Note: the PDK is modified. The flow below ran on ASAP7 with modified .lib files, in which the cells' delays, pin capacitances and power were randomly rescaled. The results are therefore not those of the original ASAP7. The other PDK files (.lef, .gds, wire RC) are unchanged.

## src/rtl/mode_demux.sv

```systemverilog
// Four-channel byte demultiplexer. Each channel has a 1-entry output slot.
// Mode 0 routes bytes by in_dest; mode 1 distributes them round-robin.
// Optional macro MODE_DEMUX_SKIP_BUSY_EN: in mode 1, skip busy slots instead of stalling.
module mode_demux (
    input  logic       clk,
    input  logic       rst,
    input  logic       mode,
    input  logic       in_valid,
    input  logic [7:0] in_data,
    input  logic [1:0] in_dest,
    output logic       in_ready,
    output logic [3:0] out_valid,
    output logic [7:0] out_data0,
    output logic [7:0] out_data1,
    output logic [7:0] out_data2,
    output logic [7:0] out_data3,
    input  logic [3:0] out_ready,
    output logic [3:0] route,
    output logic [1:0] rr_ptr
);

    logic [3:0] slot_free;
    logic [1:0] target;
    logic       accept;
    logic [1:0] rr_ptr_q;
    logic [1:0] rr_ptr_d;
    logic [7:0] slot_data [4];

`ifdef MODE_DEMUX_SKIP_BUSY_EN
    // First free slot scanning upward from start; returns start when nothing is free.
    function automatic logic [1:0] first_free(input logic [1:0] start, input logic [3:0] free);
        logic [1:0] idx;
        first_free = start;
        for (int k = 3; k >= 0; k--) begin
            idx = start + 2'(k);
            if (free[idx]) begin
                first_free = idx;
            end
        end
    endfunction
`endif

    always_comb begin
        target   = in_dest;
        in_ready = slot_free[in_dest];
        if (mode) begin
`ifdef MODE_DEMUX_SKIP_BUSY_EN
            target   = first_free(rr_ptr_q, slot_free);
            in_ready = |slot_free;
`else
            target   = rr_ptr_q;
            in_ready = slot_free[rr_ptr_q];
`endif
        end
    end

    assign accept = in_valid && in_ready;
    assign route  = accept ? (4'b0001 << target) : 4'b0000;

    always_comb begin
        rr_ptr_d = rr_ptr_q;
        if (mode && accept) begin
            rr_ptr_d = target + 2'd1;
        end
    end

    always_ff @(posedge clk) begin
        if (rst) begin
            rr_ptr_q <= 2'd0;
        end else begin
            rr_ptr_q <= rr_ptr_d;
        end
    end

    assign rr_ptr = rr_ptr_q;

    generate
        for (genvar gi = 0; gi < 4; gi++) begin : g_slot
            logic       valid_q;
            logic       valid_d;
            logic [7:0] data_q;
            logic [7:0] data_d;

            // A slot being read out this cycle can take a new byte on the same edge.
            assign slot_free[gi] = !valid_q || out_ready[gi];

            always_comb begin
                valid_d = valid_q;
                data_d  = data_q;
                if (route[gi]) begin
                    valid_d = 1'b1;
                    data_d  = in_data;
                end else if (out_ready[gi]) begin
                    valid_d = 1'b0;
                end
            end

            always_ff @(posedge clk) begin
                if (rst) begin
                    valid_q <= 1'b0;
                    data_q  <= 8'h00;
                end else begin
                    valid_q <= valid_d;
                    data_q  <= data_d;
                end
            end

            assign out_valid[gi] = valid_q;
            assign slot_data[gi] = data_q;
        end
    endgenerate

    assign out_data0 = slot_data[0];
    assign out_data1 = slot_data[1];
    assign out_data2 = slot_data[2];
    assign out_data3 = slot_data[3];

endmodule

```

## config.mk

```make
export PLATFORM = asap7
export DESIGN_NAME = mode_demux
export DESIGN_NICKNAME = d
export VERILOG_FILES = /design/src/rtl/mode_demux.sv
export SDC_FILE = /design/constraint.sdc
export NUM_CORES = 1
export LEC_CHECK = 0
export BUFFER_PORTS_ARGS = -buffer_cell BUFx2_ASAP7_75t_R
export CAP_MARGIN = 30
export CORE_MARGIN = 2
export CORE_UTILIZATION = 53
export CORNER = TC
export CTS_CLUSTER_SIZE = 10
export DETAILED_ROUTE_END_ITERATION = 7
export PLACE_DENSITY = 0.8
export SKIP_CTS_REPAIR_TIMING = 1
export SLEW_MARGIN = 20
export SYNTH_ARGS = -nofsm -noshare
export SYNTH_HDL_FRONTEND = slang
export SYNTH_SLANG_ARGS = --single-unit
export TC_NLDM_LIB_FILES = /design/modified/asap7sc7p5t_AO_RVT_TT_nldm_211120.lib /design/modified/asap7sc7p5t_INVBUF_RVT_TT_nldm_220122.lib /design/modified/asap7sc7p5t_OA_RVT_TT_nldm_211120.lib /design/modified/asap7sc7p5t_SIMPLE_RVT_TT_nldm_211120.lib /design/modified/asap7sc7p5t_SEQ_RVT_TT_nldm_220123.lib
```

## constraint.sdc

```tcl
# times in ps, capacitances in fF
create_clock -name clk -period 420 [get_ports clk]
set_input_delay 84 -clock clk [delete_from_list [all_inputs] [get_ports clk]]
set_output_delay 84 -clock clk [all_outputs]
set_load 1 [all_outputs]
```

## asap7_excerpts/config.mk

```make
# From asap7/config.mk (excerpt)
# A value set with ?= is a default, which the design's own settings replace.
export DONT_USE_CELLS          = *x1p*_ASAP7* *xp*_ASAP7*
export DONT_USE_CELLS          += SDF* ICG*
export PLACE_DENSITY ?= 0.60
export MIN_ROUTING_LAYER       ?= M2
export MIN_CLK_ROUTING_LAYER   ?= M4
export MAX_ROUTING_LAYER       ?= M7
```

## asap7_excerpts/tech.lef

```lef
# From asap7/lef/asap7_tech_1x_201209.lef (excerpt)
LAYER M1
  TYPE ROUTING ;
  DIRECTION VERTICAL ;
  PITCH 0.036 ;
  WIDTH 0.018 ;
END M1
LAYER M2
  TYPE ROUTING ;
  DIRECTION HORIZONTAL ;
  WIDTH 0.018 ;
  PITCH 0.045 0.036 ;
END M2
LAYER M3
  TYPE ROUTING ;
  DIRECTION VERTICAL ;
  PITCH 0.036 ;
  WIDTH 0.018 ;
END M3
LAYER M4
  TYPE ROUTING ;
  DIRECTION HORIZONTAL ;
  PITCH 0.048 ;
  WIDTH 0.024 ;
END M4
LAYER M5
  TYPE ROUTING ;
  DIRECTION VERTICAL ;
  PITCH 0.048 ;
  WIDTH 0.024 ;
END M5
LAYER M6
  TYPE ROUTING ;
  DIRECTION HORIZONTAL ;
  PITCH 0.064 ;
  WIDTH 0.032 ;
END M6
LAYER M7
  TYPE ROUTING ;
  DIRECTION VERTICAL ;
  PITCH 0.064 ;
  WIDTH 0.032 ;
  TYPE ROUTING ;
  DIRECTION VERTICAL ;
END M7
# From asap7/lef/asap7sc7p5t_28_R_1x_220121a.lef (excerpt)
SITE asap7sc7p5t
  CLASS CORE ;
  SIZE 0.054 BY 0.270 ;
END asap7sc7p5t
```

## asap7_excerpts/setRC.tcl

```tcl
# From asap7/setRC.tcl (excerpt)
# kohm/um and fF/um, for estimates until the routed wires are extracted.
set_layer_rc -layer M2 -resistance 4.62311E-02 -capacitance 1.84542E-01
set_layer_rc -layer M3 -resistance 3.63251E-02 -capacitance 1.53955E-01
set_layer_rc -layer M4 -resistance 2.03083E-02 -capacitance 1.89434E-01
set_layer_rc -layer M5 -resistance 1.93005E-02 -capacitance 1.71593E-01
set_layer_rc -layer M6 -resistance 1.18619E-02 -capacitance 1.76146E-01
set_layer_rc -layer M7 -resistance 1.25311E-02 -capacitance 1.47030E-01
set_wire_rc -signal -resistance 3.23151E-02 -capacitance 1.73323E-01
set_wire_rc -clock -resistance 5.13971E-02 -capacitance 1.44549E-01
```

## asap7_excerpts/modified/cells.lib

```liberty
/* Modified .lib (not the original ASAP7 values) */
/* An excerpt, not the whole library; the values are the modified ones that the flow read. It holds,
   for a selection of cell families, the type with the most total area after synthesis of the first
   run. Some cells of the worst setup path after layout of the first run are included. Some of that
   path's arcs have their delay table, with only the index points near the path's slews and loads.
   Further tables are examples, with their first few index points only. Units and nominal
   conditions, the same in each file, are given once. Everything else is left out. */
/* /design/modified/asap7sc7p5t_AO_RVT_TT_nldm_211120.lib (modified) */
library (asap7sc7p5t_AO_RVT_TT_nldm_211120) {
  delay_model : table_lookup;
  capacitive_load_unit (1,ff);
  leakage_power_unit : "1pW";
  time_unit : "1ps";
  voltage_unit : "1V";
  nom_voltage : 0.7;
  lu_table_template (delay_template_7x7_x1) {
    variable_1 : input_net_transition;
    variable_2 : total_output_net_capacitance;
  }
  power_lut_template (power_template_7x7_x1) {
    variable_1 : input_transition_time;
    variable_2 : total_output_net_capacitance;
  }
  cell (AOI211x1_ASAP7_75t_R) {
    area : 0.17496;
    leakage_power () {
      value : 166.257;
    }
    pin (Y) {
      direction : output;
      function : "(!A1 * !B * !C) + (!A2 * !B * !C)";
      timing () {
        related_pin : "A1";
        timing_sense : negative_unate;
        timing_type : combinational;
        cell_rise (delay_template_7x7_x1) {
          index_1 ("5, 10, 20");
          index_2 ("0.72, 1.44");
          values ( \
            "18.0677, 23.7747", \
            "19.8398, 25.5622", \
            "22.7873, 28.579" \
          );
        }
      }
      internal_power () {
        related_pin : "C";
        when : "(!A1 * !A2 * !B)";
        rise_power (power_template_7x7_x1) {
          index_1 ("5, 10, 20");
          index_2 ("0.72, 1.44, 2.88");
          values ( \
            "0.237368, 0.240484, 0.243207", \
            "0.231563, 0.234569, 0.23911", \
            "0.226758, 0.23, 0.231718" \
          );
        }
      }
    }
    pin (A1) {
      direction : input;
      capacitance : 0.993836;
    }
    pin (A2) {
      direction : input;
      capacitance : 1.09512;
    }
    pin (B) {
      direction : input;
      capacitance : 1.06561;
    }
    pin (C) {
      direction : input;
      capacitance : 1.16667;
    }
  }
}
/* /design/modified/asap7sc7p5t_INVBUF_RVT_TT_nldm_220122.lib (modified) */
library (asap7sc7p5t_INVBUF_RVT_TT_nldm_211120) {
  lu_table_template (delay_template_7x7_x1) {
    variable_1 : input_net_transition;
    variable_2 : total_output_net_capacitance;
  }
  cell (BUFx2_ASAP7_75t_R) {
    area : 0.0729;
    leakage_power () {
      value : 215.553;
    }
    pin (Y) {
      direction : output;
      function : "A";
      timing () {
        related_pin : "A";
        timing_sense : positive_unate;
        timing_type : combinational;
        cell_fall (delay_template_7x7_x1) {
          index_1 ("5, 10, 20");
          index_2 ("1.44, 2.88, 5.76");
          values ( \
            "19.3925, 22.5936, 28.1195", \
            "21.162, 24.3859, 29.9125", \
            "25.026, 28.1601, 33.6163" \
          );
        }
      }
    }
    pin (A) {
      direction : input;
      capacitance : 0.774705;
    }
  }
  cell (INVx1_ASAP7_75t_R) {
    area : 0.04374;
    leakage_power () {
      value : 57.8094;
    }
    pin (Y) {
      direction : output;
      function : "!A";
      timing () {
        related_pin : "A";
        timing_sense : negative_unate;
        timing_type : combinational;
        cell_fall (delay_template_7x7_x1) {
          index_1 ("20, 40");
          index_2 ("0.72, 1.44");
          values ( \
            "8.89337, 11.7694", \
            "11.6767, 15.6839" \
          );
        }
      }
    }
    pin (A) {
      direction : input;
      capacitance : 0.805906;
    }
  }
}
/* /design/modified/asap7sc7p5t_OA_RVT_TT_nldm_211120.lib (modified) */
library (asap7sc7p5t_OA_RVT_TT_nldm_211120) {
  lu_table_template (delay_template_7x7_x1) {
    variable_1 : input_net_transition;
    variable_2 : total_output_net_capacitance;
  }
  power_lut_template (power_template_7x7_x1) {
    variable_1 : input_transition_time;
    variable_2 : total_output_net_capacitance;
  }
  cell (OA211x2_ASAP7_75t_R) {
    area : 0.11664;
    leakage_power () {
      value : 223.409;
    }
    pin (Y) {
      direction : output;
      function : "(A1 * B * C) + (A2 * B * C)";
      internal_power () {
        related_pin : "C";
        when : "(!A1 * A2 * B)";
        rise_power (power_template_7x7_x1) {
          index_1 ("5, 10, 20");
          index_2 ("1.44, 2.88");
          values ( \
            "0.217117, 0.224248", \
            "0.214843, 0.222135", \
            "0.213223, 0.219956" \
          );
        }
      }
    }
    pin (A1) {
      direction : input;
      capacitance : 0.595472;
    }
    pin (A2) {
      direction : input;
      capacitance : 0.630628;
    }
    pin (B) {
      direction : input;
      capacitance : 0.480451;
    }
    pin (C) {
      direction : input;
      capacitance : 0.493434;
    }
  }
  cell (OAI21x1_ASAP7_75t_R) {
    area : 0.11664;
    pin (Y) {
      direction : output;
      function : "(!A1 * !A2) + (!B)";
      timing () {
        related_pin : "A1";
        timing_sense : negative_unate;
        timing_type : combinational;
        cell_rise (delay_template_7x7_x1) {
          index_1 ("20, 40, 80");
          index_2 ("0.72, 1.44, 2.88");
          values ( \
            "17.3944, 20.9067, 27.5318", \
            "22.612, 27.2478, 35.1387", \
            "29.744, 35.839, 46.3483" \
          );
        }
      }
    }
    pin (A1) {
      direction : input;
      capacitance : 1.35713;
    }
    pin (A2) {
      direction : input;
      capacitance : 1.16205;
    }
    pin (B) {
      direction : input;
      capacitance : 1.52584;
    }
  }
}
/* /design/modified/asap7sc7p5t_SIMPLE_RVT_TT_nldm_211120.lib (modified) */
library (asap7sc7p5t_SIMPLE_RVT_TT_nldm_211120) {
  lu_table_template (delay_template_7x7_x1) {
    variable_1 : input_net_transition;
    variable_2 : total_output_net_capacitance;
  }
  cell (AND2x2_ASAP7_75t_R) {
    area : 0.08748;
    leakage_power () {
      value : 143.795;
    }
    pin (Y) {
      direction : output;
      function : "(A * B)";
    }
    pin (A) {
      direction : input;
      capacitance : 0.507492;
    }
    pin (B) {
      direction : input;
      capacitance : 0.552638;
    }
  }
  cell (AND5x2_ASAP7_75t_R) {
    area : 0.2916;
    pin (Y) {
      direction : output;
      function : "(A * B * C * D * E)";
      timing () {
        related_pin : "D";
        timing_sense : positive_unate;
        timing_type : combinational;
        cell_fall (delay_template_7x7_x1) {
          index_1 ("20, 40");
          index_2 ("5.76, 11.52, 23.04");
          values ( \
            "37.6855, 47.0774, 65.0443", \
            "44.6138, 54.0247, 71.9723" \
          );
        }
      }
    }
    pin (A) {
      direction : input;
      capacitance : 1.04729;
    }
    pin (B) {
      direction : input;
      capacitance : 0.99642;
    }
    pin (C) {
      direction : input;
      capacitance : 1.02671;
    }
    pin (D) {
      direction : input;
      capacitance : 0.994999;
    }
    pin (E) {
      direction : input;
      capacitance : 0.981681;
    }
  }
  cell (NAND2x2_ASAP7_75t_R) {
    area : 0.1458;
    leakage_power () {
      value : 173.347;
    }
    pin (Y) {
      direction : output;
      function : "(!A) + (!B)";
      timing () {
        related_pin : "A";
        timing_sense : negative_unate;
        timing_type : combinational;
        cell_rise (delay_template_7x7_x1) {
          index_1 ("5, 10");
          index_2 ("1.44, 2.88");
          values ( \
            "11.4419, 14.812", \
            "13.3217, 16.6458" \
          );
        }
      }
    }
    pin (A) {
      direction : input;
      capacitance : 2.40256;
    }
    pin (B) {
      direction : input;
      capacitance : 2.5494;
    }
  }
  cell (NOR2x1_ASAP7_75t_R) {
    area : 0.08748;
    leakage_power () {
      value : 120.632;
    }
    pin (Y) {
      direction : output;
      function : "(!A * !B)";
      timing () {
        related_pin : "A";
        timing_sense : negative_unate;
        timing_type : combinational;
        cell_rise (delay_template_7x7_x1) {
          index_1 ("5, 10, 20");
          index_2 ("0.72, 1.44");
          values ( \
            "11.965, 15.582", \
            "13.9035, 17.549", \
            "16.9811, 21.0377" \
          );
        }
      }
    }
    pin (A) {
      direction : input;
      capacitance : 0.961306;
    }
    pin (B) {
      direction : input;
      capacitance : 0.976493;
    }
  }
  cell (OR2x2_ASAP7_75t_R) {
    area : 0.08748;
    pin (Y) {
      direction : output;
      function : "(A) + (B)";
      timing () {
        related_pin : "A";
        timing_sense : positive_unate;
        timing_type : combinational;
        cell_fall (delay_template_7x7_x1) {
          index_1 ("20, 40");
          index_2 ("2.88, 5.76");
          values ( \
            "35.6062, 42.2024", \
            "41.0308, 47.6995" \
          );
        }
      }
    }
    pin (A) {
      direction : input;
      capacitance : 0.729672;
    }
    pin (B) {
      direction : input;
      capacitance : 0.7499;
    }
  }
  cell (OR3x1_ASAP7_75t_R) {
    area : 0.08748;
    leakage_power () {
      value : 113.604;
    }
    pin (Y) {
      direction : output;
      function : "(A) + (B) + (C)";
    }
    pin (A) {
      direction : input;
      capacitance : 0.851773;
    }
    pin (B) {
      direction : input;
      capacitance : 0.796409;
    }
    pin (C) {
      direction : input;
      capacitance : 0.796821;
    }
  }
  cell (XNOR2x2_ASAP7_75t_R) {
    area : 0.16038;
    leakage_power () {
      value : 319.325;
    }
    pin (Y) {
      direction : output;
      function : "(A * B) + (!A * !B)";
      timing () {
        related_pin : "A";
        timing_sense : positive_unate;
        timing_type : combinational;
        when : "B";
        cell_rise (delay_template_7x7_x1) {
          index_1 ("5, 10, 20");
          index_2 ("1.44, 2.88, 5.76");
          values ( \
            "21.6738, 25.3315, 31.6131", \
            "22.8165, 26.4738, 32.7566", \
            "25.0416, 28.6868, 34.9462" \
          );
        }
      }
    }
    pin (A) {
      direction : input;
      capacitance : 1.08937;
    }
    pin (B) {
      direction : input;
      capacitance : 1.05319;
    }
  }
}
/* /design/modified/asap7sc7p5t_SEQ_RVT_TT_nldm_220123.lib (modified) */
library (asap7sc7p5t_SEQ_RVT_TT_nldm_220123) {
  lu_table_template (delay_template_7x7) {
    variable_1 : input_net_transition;
    variable_2 : total_output_net_capacitance;
  }
  power_lut_template (passive_power_template_7x1) {
    variable_1 : input_transition_time;
  }
  cell (DFFHQNx1_ASAP7_75t_R) {
    area : 0.2916;
    leakage_power () {
      value : 211.358;
    }
    pin (QN) {
      direction : output;
      function : "IQN";
      timing () {
        related_pin : "CLK";
        timing_sense : non_unate;
        timing_type : rising_edge;
        cell_fall (delay_template_7x7) {
          index_1 ("20, 40");
          index_2 ("1.44, 2.88, 5.76");
          values ( \
            "58.4214, 67.152, 80.2033", \
            "64.3323, 73.0612, 86.1147" \
          );
        }
      }
    }
    pin (CLK) {
      direction : input;
      capacitance : 0.455747;
      internal_power () {
        when : "(!D * !QN)";
        fall_power (passive_power_template_7x1) {
          index_1 ("5, 10");
          values ( \
            "0.568099, 0.564701" \
          );
        }
      }
    }
    pin (D) {
      direction : input;
      capacitance : 0.536469;
    }
    ff (IQN,IQNN) {
      clocked_on : "CLK";
      next_state : "!D";
    }
  }
}
```

Results with the modified .lib:
; Cells and area after synthesis of the first run, for the excerpt's cell types
[synth_cells_by_type]
columns = cell_type, count, total_area_um2
row1 = DFFHQNx1, 38, 11.081
row2 = AOI211x1, 32, 5.599
row3 = OA211x2, 33, 3.849
row4 = INVx1, 51, 2.231
row5 = BUFx2, 20, 1.458
row6 = OR3x1, 8, 0.700
row7 = AND2x2, 6, 0.525
row8 = OAI21x1, 4, 0.467
row9 = OR2x2, 4, 0.350
row10 = AND5x2, 1, 0.292
row11 = NAND2x2, 2, 0.292
row12 = NOR2x1, 2, 0.175
row13 = XNOR2x2, 1, 0.160
row14 = types not in the excerpt (10), 19, 1.939
row15 = all cells, 221, 29.116

; Worst setup path after layout of the first run, arc by arc
; Loads are pin plus wire capacitance. Wire resistance can move a delay away from a plain table lookup.
[layout_launch]
kind = flip-flop to output port
launch_clk_at_ps = 59.8
[layout_path_arcs]
columns = cell_type, arc, edges, wire_delay_in_ps, input_slew_ps, load_cap_fF, arc_delay_ps, out_arrival_ps
row1 = DFFHQNx1, CLK->QN, rise->fall, 0.0, 37.7, 1.64, 64.8, 124.6
row2 = OR2x2, A->Y, fall->fall, 0.1, 27.9, 3.43, 38.9, 163.6
row3 = OR3x1, C->Y, fall->fall, 0.2, 21.3, 1.62, 41.4, 205.3
row4 = AND5x2, D->Y, fall->fall, 0.1, 22.1, 9.90, 44.5, 249.8
row5 = OAI21x1, A1->Y, fall->rise, 1.6, 39.6, 1.84, 29.3, 280.8
row6 = INVx1, A->Y, rise->fall, 0.1, 34.4, 1.22, 13.4, 294.2
row7 = BUFx2, A->Y, fall->fall, 0.2, 14.8, 1.39, 22.8, 317.3
[layout_path_end]
arrival_time_ps = 317.5
required_time_ps = 336.0
path_slack_ps = 18.5

Results with the modified .lib:
==> out/metrics.csv, run 1 <==
metric;value;unit
outcome;completed;
Clock Skew;6.10;ps
TritonRoute pass-1 iters;3;
first-pass GRT wire length;988;um
Crit Path Max Fanout;9;
VDD IR max;1.61;mV
Hold Crit Class;in2reg;
slowest stage delay, CP;65;ps
CTS Buf Count;5;
cell taking the most area after synthesis;DFFHQNx1;
CTS root buf;BUFx2;
Worst-Skew Late Latency;60;ps
CTS sink cnt;38;
largest family of logic cells by synthesized area;compound AO/OA/AOI/OAI gates;
Mapped Cells;221;
Mean Syn Cell Area;0.132;sq um
post-layout min period;401;ps
DRT antenna net count;0;
# rows;26;
worst path cell trace;OR2x2 -> OR3x1 -> AND5x2 -> OAI21x1 -> INVx1 -> BUFx2;
gr usage total;0.0572;
final worst slack;18.5;ps
Max clock buf depth;2;
Via density;6.26;
die area;130;sq um
final wirelength;620;um
top-count cell post-synth;INVx1;
Seq/Total Area, Yosys;0.381;
Ant. Diodes;0;
Avg WL per Cell;1.88;um
Worst Hold End;rr_ptr[1];
RR Endpoint;out_data1[7];
adder-cell share of the synthesized area;0;
M3 wire len;282;um
Distinct cells, synth;23;
crit share post-route;0.956;
Fin Setup TNS;0;ps
initial core utilization;0.565;
GP Congestion;0.529;
Synth Net Count;239;
clock slew at reported path FFs;38;ps
yosys warns;1;
Congestion Overflow GR;0;
CP Capture Type;output port;
crit path DAT;317;ps
RSZ-0062 raised after global routing;false;
leakage;40.1;nW
CP required;336;ps
fmax;2490;MHz
largest net degree at the start of global routing;36;
Die Wd;11.4;um
Ports;61;
wl on M2;235;um
nets@finish;294;
flops & latches, synth;38;
max-slew violations;0;
Synth async-reset ratio;0;
Worst Hold Launch;rst;
worst reg2reg path depth;6;
core box area;51.6;sq um
via count;2059;
H-Tree Level Count;2;
DR iter-0 viols;76;
XOR/XNOR Fraction of Synth Area;0.00551;
crit-path leading delay family;simple AND/OR/NAND/NOR gates;
slowest CP cell;DFFHQNx1;
Worst Max-Slew Pin Slew;177;ps
TritonCTS clock tree;done;
worst reg-to-reg setup slack;76;ps
vias in the first global route;1995;
fraction of layout cells with a size suffix above 1;0.469;
DIE HEIGHT;11.4;um
hold depth;3;
WL M4;63;um
largest cells by area after synthesis;DFFHQNx1 (38%), AOI211x1 (19%), OA211x2 (13%);
Netlist Area Pre-Place;29.1;sq um
Synth Flop Type;DFFHQNx1;
MaxCap Viol Count;0;
Synth top area share;0.381;
most frequent cells after synthesis;INVx1 (51), DFFHQNx1 (38), OA211x2 (33);
compound-cell area share of the yosys netlist;0.375;
CP Launch Type;flip-flop;
Worst R2R Start;g_slot[0].valid_q;
Simple-Gate Fraction of Synth Area;0.101;
Post-route DRC;0;
Final Hold Fails;0;
Post-DP HPWL;479;um
area delta synth->final;20.2;%
final setup vio count;0;
post-layout total power;0.234;mW
WS Path Type;reg2out;
PD cells;6690;nW/um^2
Slew HR;0.446;
port bufs;60;
pre-CTS setup slack;35.5;ps
CP bufs+invs;2;
==> worst max-delay path by stage <==
stage / cells past startpoint / start / end
floorplan: 7 / out_ready[1] / route[0]
global placement: 7 / out_ready[1] / route[1]
detailed placement: 7 / out_ready[1] / route[0]
CTS: 6 / rr_ptr[1] / route[0]
global route: 6 / rr_ptr[1] / route[0]
finish: 6 / g_slot[1].valid_q / route[0]
==> layer usage <==
metal / global-route usage / share of wire
M2: 0.117 / 0.38
M5: 0.0254 / 0.061
M3: 0.106 / 0.45
M7: 0 / 0
M6: 0 / 0
M4: 0.0316 / 0.10
==> layout make-up <==
class	count	area, sq um
Inverter	54	2.42
Sequential cell	38	11.1
Clock buffer	8	0.642
Multi-Input combinational cell	108	14.2
Tap cell	52	1.52
Fill cell	298	16.5
Timing Repair Buffer	69	5.16
==> through the flow <==
stage	area, sq um	hold WS [ps]	utilization	instances
3_5_place_dp	34.2	70.2	0.663	321
4_1_cts	34.8	51.3	0.676	329
6_report	35.0	52.9	0.679	329
5_1_grt	35.0	50.0	0.679	329
3_3_place_gp	34.2	69.9	0.663	321
2_1_floorplan	29.1	68.2	-	221
==> registers in the layout, summed over array words and instances (netlist names) <==
name / flops
g_slot.valid_q: 4
out_data0: 8
out_data1: 8
out_data2: 8
out_data3: 8
rr_ptr: 2
==> kinds of logic (layout without fill, tap and decap cells) <==
group,count (synthesis),count (layout)
AOI/OAI and AO/OA,78,78
buffers and inverters,75,131
DFF,38,38
and+or+nand+nor,29,29
xor gates and xnor gates,1,1
==> cells in the final DEF, fill, tap and decap left out <==
cell type / instances
INVx1: 51
NAND2x1: 2
INVx2: 2
AND5x1: 1
OAI21x1: 4
BUFx3: 10
AOI21x1: 4
DFFHQNx1: 38
BUFx2: 66
OR2x2: 4
AOI22x1: 1
NAND2x2: 2
OR3x1: 8
OA21x2: 2
AO21x1: 2
AND4x1: 2
INVx3: 1
AND5x2: 2
AOI211x1: 32
XNOR2x2: 1
OA211x2: 33
AND2x2: 6
BUFx4f: 1
NOR2x1: 2
==> worst min-delay path: stages <==
cell	delay, ps
BUFx2	18
INVx1	11
OA21x2	20
==> power by group <==
group	internal [mW]	switching (mW)
sequential	0.115	0.00559
clock	0.0249	0.0356
combinational	0.0239	0.0291
(Power assumes the default switching activity.)
==> run 2, diff against run 1 <==
--- a/config.mk
+++ b/config.mk
@@ -5,10 +5,13 @@
 export SDC_FILE = /design/constraint.sdc
 export NUM_CORES = 1
 export LEC_CHECK = 0
+export ABC_CLOCK_PERIOD_IN_PS = 420
 export BUFFER_PORTS_ARGS = -buffer_cell BUFx2_ASAP7_75t_R
 export CAP_MARGIN = 30
+export CELL_PAD_IN_SITES_DETAIL_PLACEMENT = 1
+export CELL_PAD_IN_SITES_GLOBAL_PLACEMENT = 1
 export CORE_MARGIN = 2
-export CORE_UTILIZATION = 53
+export CORE_UTILIZATION = 41
 export CORNER = TC
 export CTS_CLUSTER_SIZE = 10
 export DETAILED_ROUTE_END_ITERATION = 7
Results with the modified .lib:
==> run 2 against run 1 <==
Design area up 1.5%. Clock skew up 0.72 ps. Worst hold slack better by 6.5 ps. Sequential share of layout area down 0.48 points. Total power up 1.9%. Count of clock-buffer cells in the layout down 1. Critical path type unchanged. Highest routed layer unchanged.
==> out/metrics.csv, run 2 (synthesis results as in run 1) <==
metric;value;unit;change
outcome;completed;;unchanged
port bufs;60;;unchanged
die area;154;sq um;was 130 sq um
Via density;6.48;;was 6.26
# rows;30;;was 26
nets@finish;297;;was 294
post-layout min period;404;ps;was 401 ps
worst reg-to-reg setup slack;73;ps;was 76 ps
CP bufs+invs;3;;was 2
TritonRoute pass-1 iters;2;;was 3
Max clock buf depth;2;;unchanged
CTS sink cnt;38;;unchanged
Worst Hold Launch;out_ready[3];;was rst
TritonCTS clock tree;done;;unchanged
slowest stage delay, CP;81;ps;was 65 ps
Die Wd;12.4;um;was 11.4 um
RR Endpoint;out_data1[7];;unchanged
Congestion Overflow GR;0;;unchanged
H-Tree Level Count;2;;unchanged
Slew HR;0.610;;was 0.446
CTS Buf Count;5;;unchanged
Worst-Skew Late Latency;60;ps;about the same
most common cell after layout, fill and taps aside;BUFx2;;unchanged
core box area;67.8;sq um;was 51.6 sq um
initial core utilization;0.429;;was 0.565
clock slew at reported path FFs;37;ps;was 38 ps
fraction of layout cells with a size suffix above 1;0.470;;was 0.469
Clock Skew;6.83;ps;was 6.10 ps
hold depth;3;;unchanged
hold_ws;59.4;ps;was 52.9 ps
GP Congestion;0.537;;was 0.529
max-slew violations;0;;unchanged
CP required;336;ps;about the same
RSZ-0062 raised after global routing;false;;unchanged
area delta synth->final;22.1;%;was 20.2%
DRT antenna net count;0;;unchanged
Post-route DRC;0;;unchanged
final core utilization;0.524;;was 0.679
largest net degree at the start of global routing;29;;was 36
Worst R2R Start;rr_ptr[0];;was g_slot[0].valid_q
vias in the first global route;2061;;was 1995
PD cells;6720;nW/um^2;was 6690 nW/um^2
crit path DAT;320;ps;was 317 ps
first-pass GRT wire length;1.06;mm;was 988 um
Worst Hold End;g_slot[3].valid_q;;was rr_ptr[1]
DR iter-0 viols;40;;was 76
slowest CP cell;DFFHQNx1;;unchanged
Avg WL per Cell;2.07;um;was 1.88 um
DIE HEIGHT;12.4;um;was 11.4 um
Crit Path Max Fanout;6;;was 9
VDD IR max;1.40;mV;was 1.61 mV
gr usage total;0.0535;;was 0.0572
MaxCap Viol Count;0;;unchanged
via count;2198;;was 2059
Final Hold Fails;0;;unchanged
final wirelength;702;um;was 620 um
crit-path leading delay family;simple AND/OR/NAND/NOR gates;;unchanged
CP Capture Type;output port;;unchanged
fmax;2470;MHz;was 2490 MHz
WS Path Type;reg2out;;unchanged
worst path cell trace;INVx2 -> OR3x1 -> AND5x2 -> OAI21x1 -> INVx1 -> BUFx2;;was OR2x2 -> OR3x1 -> AND5x2 -> OAI21x1 -> INVx1 -> BUFx2
Ant. Diodes;0;;unchanged
commonest non-fill, non-tap cells in the layout;BUFx2 (65), INVx1 (51), DFFHQNx1 (38), OA211x2 (33), AOI211x1 (32);;was BUFx2 (66), INVx1 (51), DFFHQNx1 (38), OA211x2 (33), AOI211x1 (32)
placed insts;330;;was 321
CP Launch Type;flip-flop;;unchanged
CTS root buf;BUFx2;;unchanged
leakage;40.8;nW;was 40.1 nW
final setup vio count;0;;unchanged
Ports;61;;unchanged
FILL cells;481;;was 298
Worst Max-Slew Pin Slew;125;ps;was 177 ps
worst reg2reg path depth;6;;unchanged
Hold Crit Class;in2reg;;unchanged
Finished Layout Cells;339;;was 329
crit share post-route;0.962;;was 0.956
Post-DP HPWL;543;um;was 479 um
run 2: cell count changes in the layout (fill, tap and decap cells not counted):
cell and delta:
AND5x1 +1, BUFx3 +2, BUFx4f -1, BUFx2 -1, BUFx10 +1
run 2: metrics by stage:
stage / cell area (sq um) / total power, mW / setup slack (ps) / TNS, ps
after floorplan: 29.1 / 0.162 / 21.3 / 0
after global placement: 34.5 / 0.179 / 27.2 / 0
after detailed placement: 34.5 / 0.180 / 23.8 / 0
after CTS: 35.2 / 0.239 / -8.31 / -26.1
after global routing: 35.5 / 0.247 / 3.56 / 0
final: 35.5 / 0.239 / 15.9 / 0
run 2: final cells by class:
type / count / area (sq um) / share of cell area
multi-input cells: 109 / 14.3 / 0.402
inverters: 54 / 2.42 / 0.0681
flip-flops and latches: 38 / 11.1 / 0.312
clock buffers: 7 / 0.656 / 0.0185
well taps: 60 / 1.75 / 0.0492
repair buffers: 71 / 5.34 / 0.150
run 2: power by group:
| part | internal, mW | total [mW] | leakage (nW) | switching, mW |
|---|---|---|---|---|
| logic | 0.0244 | 0.0543 | 31.9 | 0.0298 |
| clock network | 0.0287 | 0.0636 | 1.19 | 0.0349 |
| registers | 0.115 | 0.121 | 7.77 | 0.00566 |
run 2: worst max-delay path by stage:
stage          cells past startpoint  slack, ps  endpoint               from
3_3_place_gp                       7         27  route[2]       out_ready[1]
3_5_place_dp                       7         24  route[2]       out_ready[1]
4_1_cts                            6         -8  route[2]  g_slot[3].valid_q
2_1_floorplan                      7         21  route[0]       out_ready[1]
5_1_grt                            6          4  route[2]          rr_ptr[0]
6_report                           6         16  route[2]          rr_ptr[0]
run 2: routing by layer:
layer | up-vias | track usage | routed length (um)
M1 | 871 | - | -
M2 | 1155 | 0.111 | 273
M3 | 140 | 0.0998 | 312
M4 | 32 | 0.0343 | 85
M5 | 0 | 0.0172 | 31
M6 | 0 | 0 | 0
M7 | - | 0 | 0
run 2: worst reg2reg max path, stage by stage (launching register included):
cell      delay, ps
DFFHQNx1         81
INVx2            24
OR3x1            49
AND5x2           46
BUFx3            50
OA211x2          57
AOI211x1         22
==> run 3, diff against run 2 <==
--- a/config.mk
+++ b/config.mk
@@ -5,7 +5,7 @@
 export SDC_FILE = /design/constraint.sdc
 export NUM_CORES = 1
 export LEC_CHECK = 0
-export ABC_CLOCK_PERIOD_IN_PS = 420
+export ABC_CLOCK_PERIOD_IN_PS = 460
 export BUFFER_PORTS_ARGS = -buffer_cell BUFx2_ASAP7_75t_R
 export CAP_MARGIN = 30
 export CELL_PAD_IN_SITES_DETAIL_PLACEMENT = 1
==> constraint.sdc (replaced) <==
# times in ps, capacitances in fF
create_clock -name clk -period 460 [get_ports clk]
set_input_delay 92 -clock clk [delete_from_list [all_inputs] [get_ports clk]]
set_output_delay 92 -clock clk [all_outputs]
set_load 1 [all_outputs]
Results with the modified .lib:
==> run 3 against run 2 <==
Register-to-register slack improved by 40 ps. Core utilization decreased by 0.71 points. Largest cell class unchanged. Final cell count decreased by 0.59%. Critical endpoint is now route[0]. Combinational power decreased by 11%. Count of clock-buffer cells in the layout increased by 1.
==> out/metrics.csv, run 3 (synthesis results as in run 1) <==
metric;value;unit;change
worst path cell trace;OR2x2 -> OR3x1 -> AND5x2 -> OAI21x1 -> INVx1 -> BUFx2;;was INVx2 -> OR3x1 -> AND5x2 -> OAI21x1 -> INVx1 -> BUFx2
post-layout min period;427;ps;
post-route cell area;35.1;sq um;was 35.5 sq um
TritonRoute pass-1 iters;3;;was 2
post-layout total power;0.214;mW;was 0.239 mW
Ant. Diodes;0;;unchanged
final wirelength;687;um;was 702 um
crit share post-route;0.928;;
commonest non-fill, non-tap cells in the layout;BUFx2 (66), INVx1 (51), DFFHQNx1 (38), OA211x2 (33), AOI211x1 (32);;was BUFx2 (65), INVx1 (51), DFFHQNx1 (38), OA211x2 (33), AOI211x1 (32)
leakage;40.1;nW;was 40.8 nW
crit-path leading delay family;simple AND/OR/NAND/NOR gates;;unchanged
CTS Buf Count;5;;unchanged
Final Hold Fails;0;;unchanged
Congestion Overflow GR;0;;unchanged
CP bufs+invs;2;;was 3
Ports;61;;unchanged
MaxCap Viol Count;0;;unchanged
most common cell after layout, fill and taps aside;BUFx2;;unchanged
Post-DP Area;34.4;sq um;was 34.5 sq um
hold_ws;58.8;ps;was 59.4 ps
Global Route M2 Usage;0.118;;was 0.111
H-Tree Level Count;2;;unchanged
final setup vio count;0;;unchanged
gr usage total;0.0555;;was 0.0535
Slew HR;0.486;;was 0.610
DIE HEIGHT;12.4;um;unchanged
port bufs;60;;unchanged
GP Congestion;0.528;;was 0.537
CP Launch Type;flip-flop;;unchanged
Fin Setup TNS;0;ps;unchanged
core box area;67.8;sq um;unchanged
Worst-Skew Late Latency;61;ps;was 60 ps
crit path DAT;335;ps;was 320 ps
first-pass GRT wire length;1.09;mm;was 1.06 mm
PD cells;6110;nW/um^2;was 6720 nW/um^2
DR iter-0 viols;59;;was 40
largest net degree at the start of global routing;37;;was 29
slowest CP cell;DFFHQNx1;;unchanged
RSZ-0062 raised after global routing;false;;unchanged
Worst Max-Slew Pin Slew;165;ps;was 125 ps
grt M4 use;0.0343;;unchanged
slowest stage delay, CP;66;ps;was 81 ps
Max clock buf depth;2;;unchanged
GR Util M3;0.101;;was 0.0998
DRT antenna net count;0;;unchanged
CTS root buf;BUFx2;;unchanged
initial core utilization;0.429;;unchanged
TritonCTS clock tree;done;;unchanged
CTS sink cnt;38;;unchanged
Hold Crit Class;in2reg;;unchanged
CP Capture Type;output port;;unchanged
# rows;30;;unchanged
Die Wd;12.4;um;unchanged
Crit Path Max Fanout;21;;was 6
VDD IR max;1.35;mV;was 1.40 mV
Via density;6.25;;was 6.48
max-slew violations;0;;unchanged
outcome;completed;;unchanged
CP required;368;ps;was 336 ps
via count;2106;;was 2198
grt peak-use layer;M2;;unchanged
Post-route DRC;0;;unchanged
Avg WL per Cell;2.04;um;was 2.07 um
WS Path Type;reg2out;;unchanged
Clock Skew;6.07;ps;was 6.83 ps
fraction of layout cells with a size suffix above 1;0.466;;was 0.470
vias in the first global route;2128;;was 2061
die area;154;sq um;unchanged
Post-DP HPWL;539;um;was 543 um
nets@finish;294;;was 297
clock slew at reported path FFs;37;ps;about the same
fmax;2340;MHz;
area delta synth->final;20.4;%;was 22.1%
run 3: cell types whose count changed in the layout (fill, tap and decap cells not counted):
cell / before / now
BUFx10: 1 / 0
AND5x2: 2 / 1
BUFx2: 65 / 66
BUFx4f: 0 / 1
BUFx3: 12 / 10
run 3: area by class of cell:
class,instances,area (sq um)
timing repair buffer,69,5.16
clock buffer,8,0.642
inverter,54,2.42
sequential,38,11.1
tap,60,1.75
multi-input combinational,108,14.0
fill,501,32.7
run 3: tightest hold or removal path: stages:
cell    delay (ps)
BUFx2           17
INVx1           11
AND2x2          20
run 3: report_power, final:
part           leakage [nW]  internal, mW  switching, mW
sequential             7.77         0.105        0.00523
combinational          31.3        0.0216         0.0268
clock                  1.02        0.0227         0.0329
run 3: through the flow:
stage | instances | utilization | worst slack (ps)
6_report | 337 | 0.517 | 32.9
5_1_grt | 337 | 0.517 | 18.1
4_1_cts | 337 | 0.517 | 30.4
3_5_place_dp | 329 | 0.508 | 56.8
3_3_place_gp | 329 | 0.508 | 59.2
2_1_floorplan | 221 | - | 45.3
run 3: path summary, 6_finish.rpt:
kind | startpoint | slack, ps | depth (start not counted) | to
setup / recovery | g_slot[0].valid_q | 33 | 6 | route[0]
hold / removal | rst | 59 | 3 | rr_ptr[0]
setup reg to reg | g_slot[1].valid_q | 113 | 6 | out_data1[3]
hold reg to reg | out_data2[7] | 69 | 1 | out_data2[7]
run 3: per-layer routing:
metal	vias to the layer above	wire (um)
M1	862	-
M2	1112	267
M3	99	307
M4	33	80
M5	0	32
M6	0	0
M7	-	0
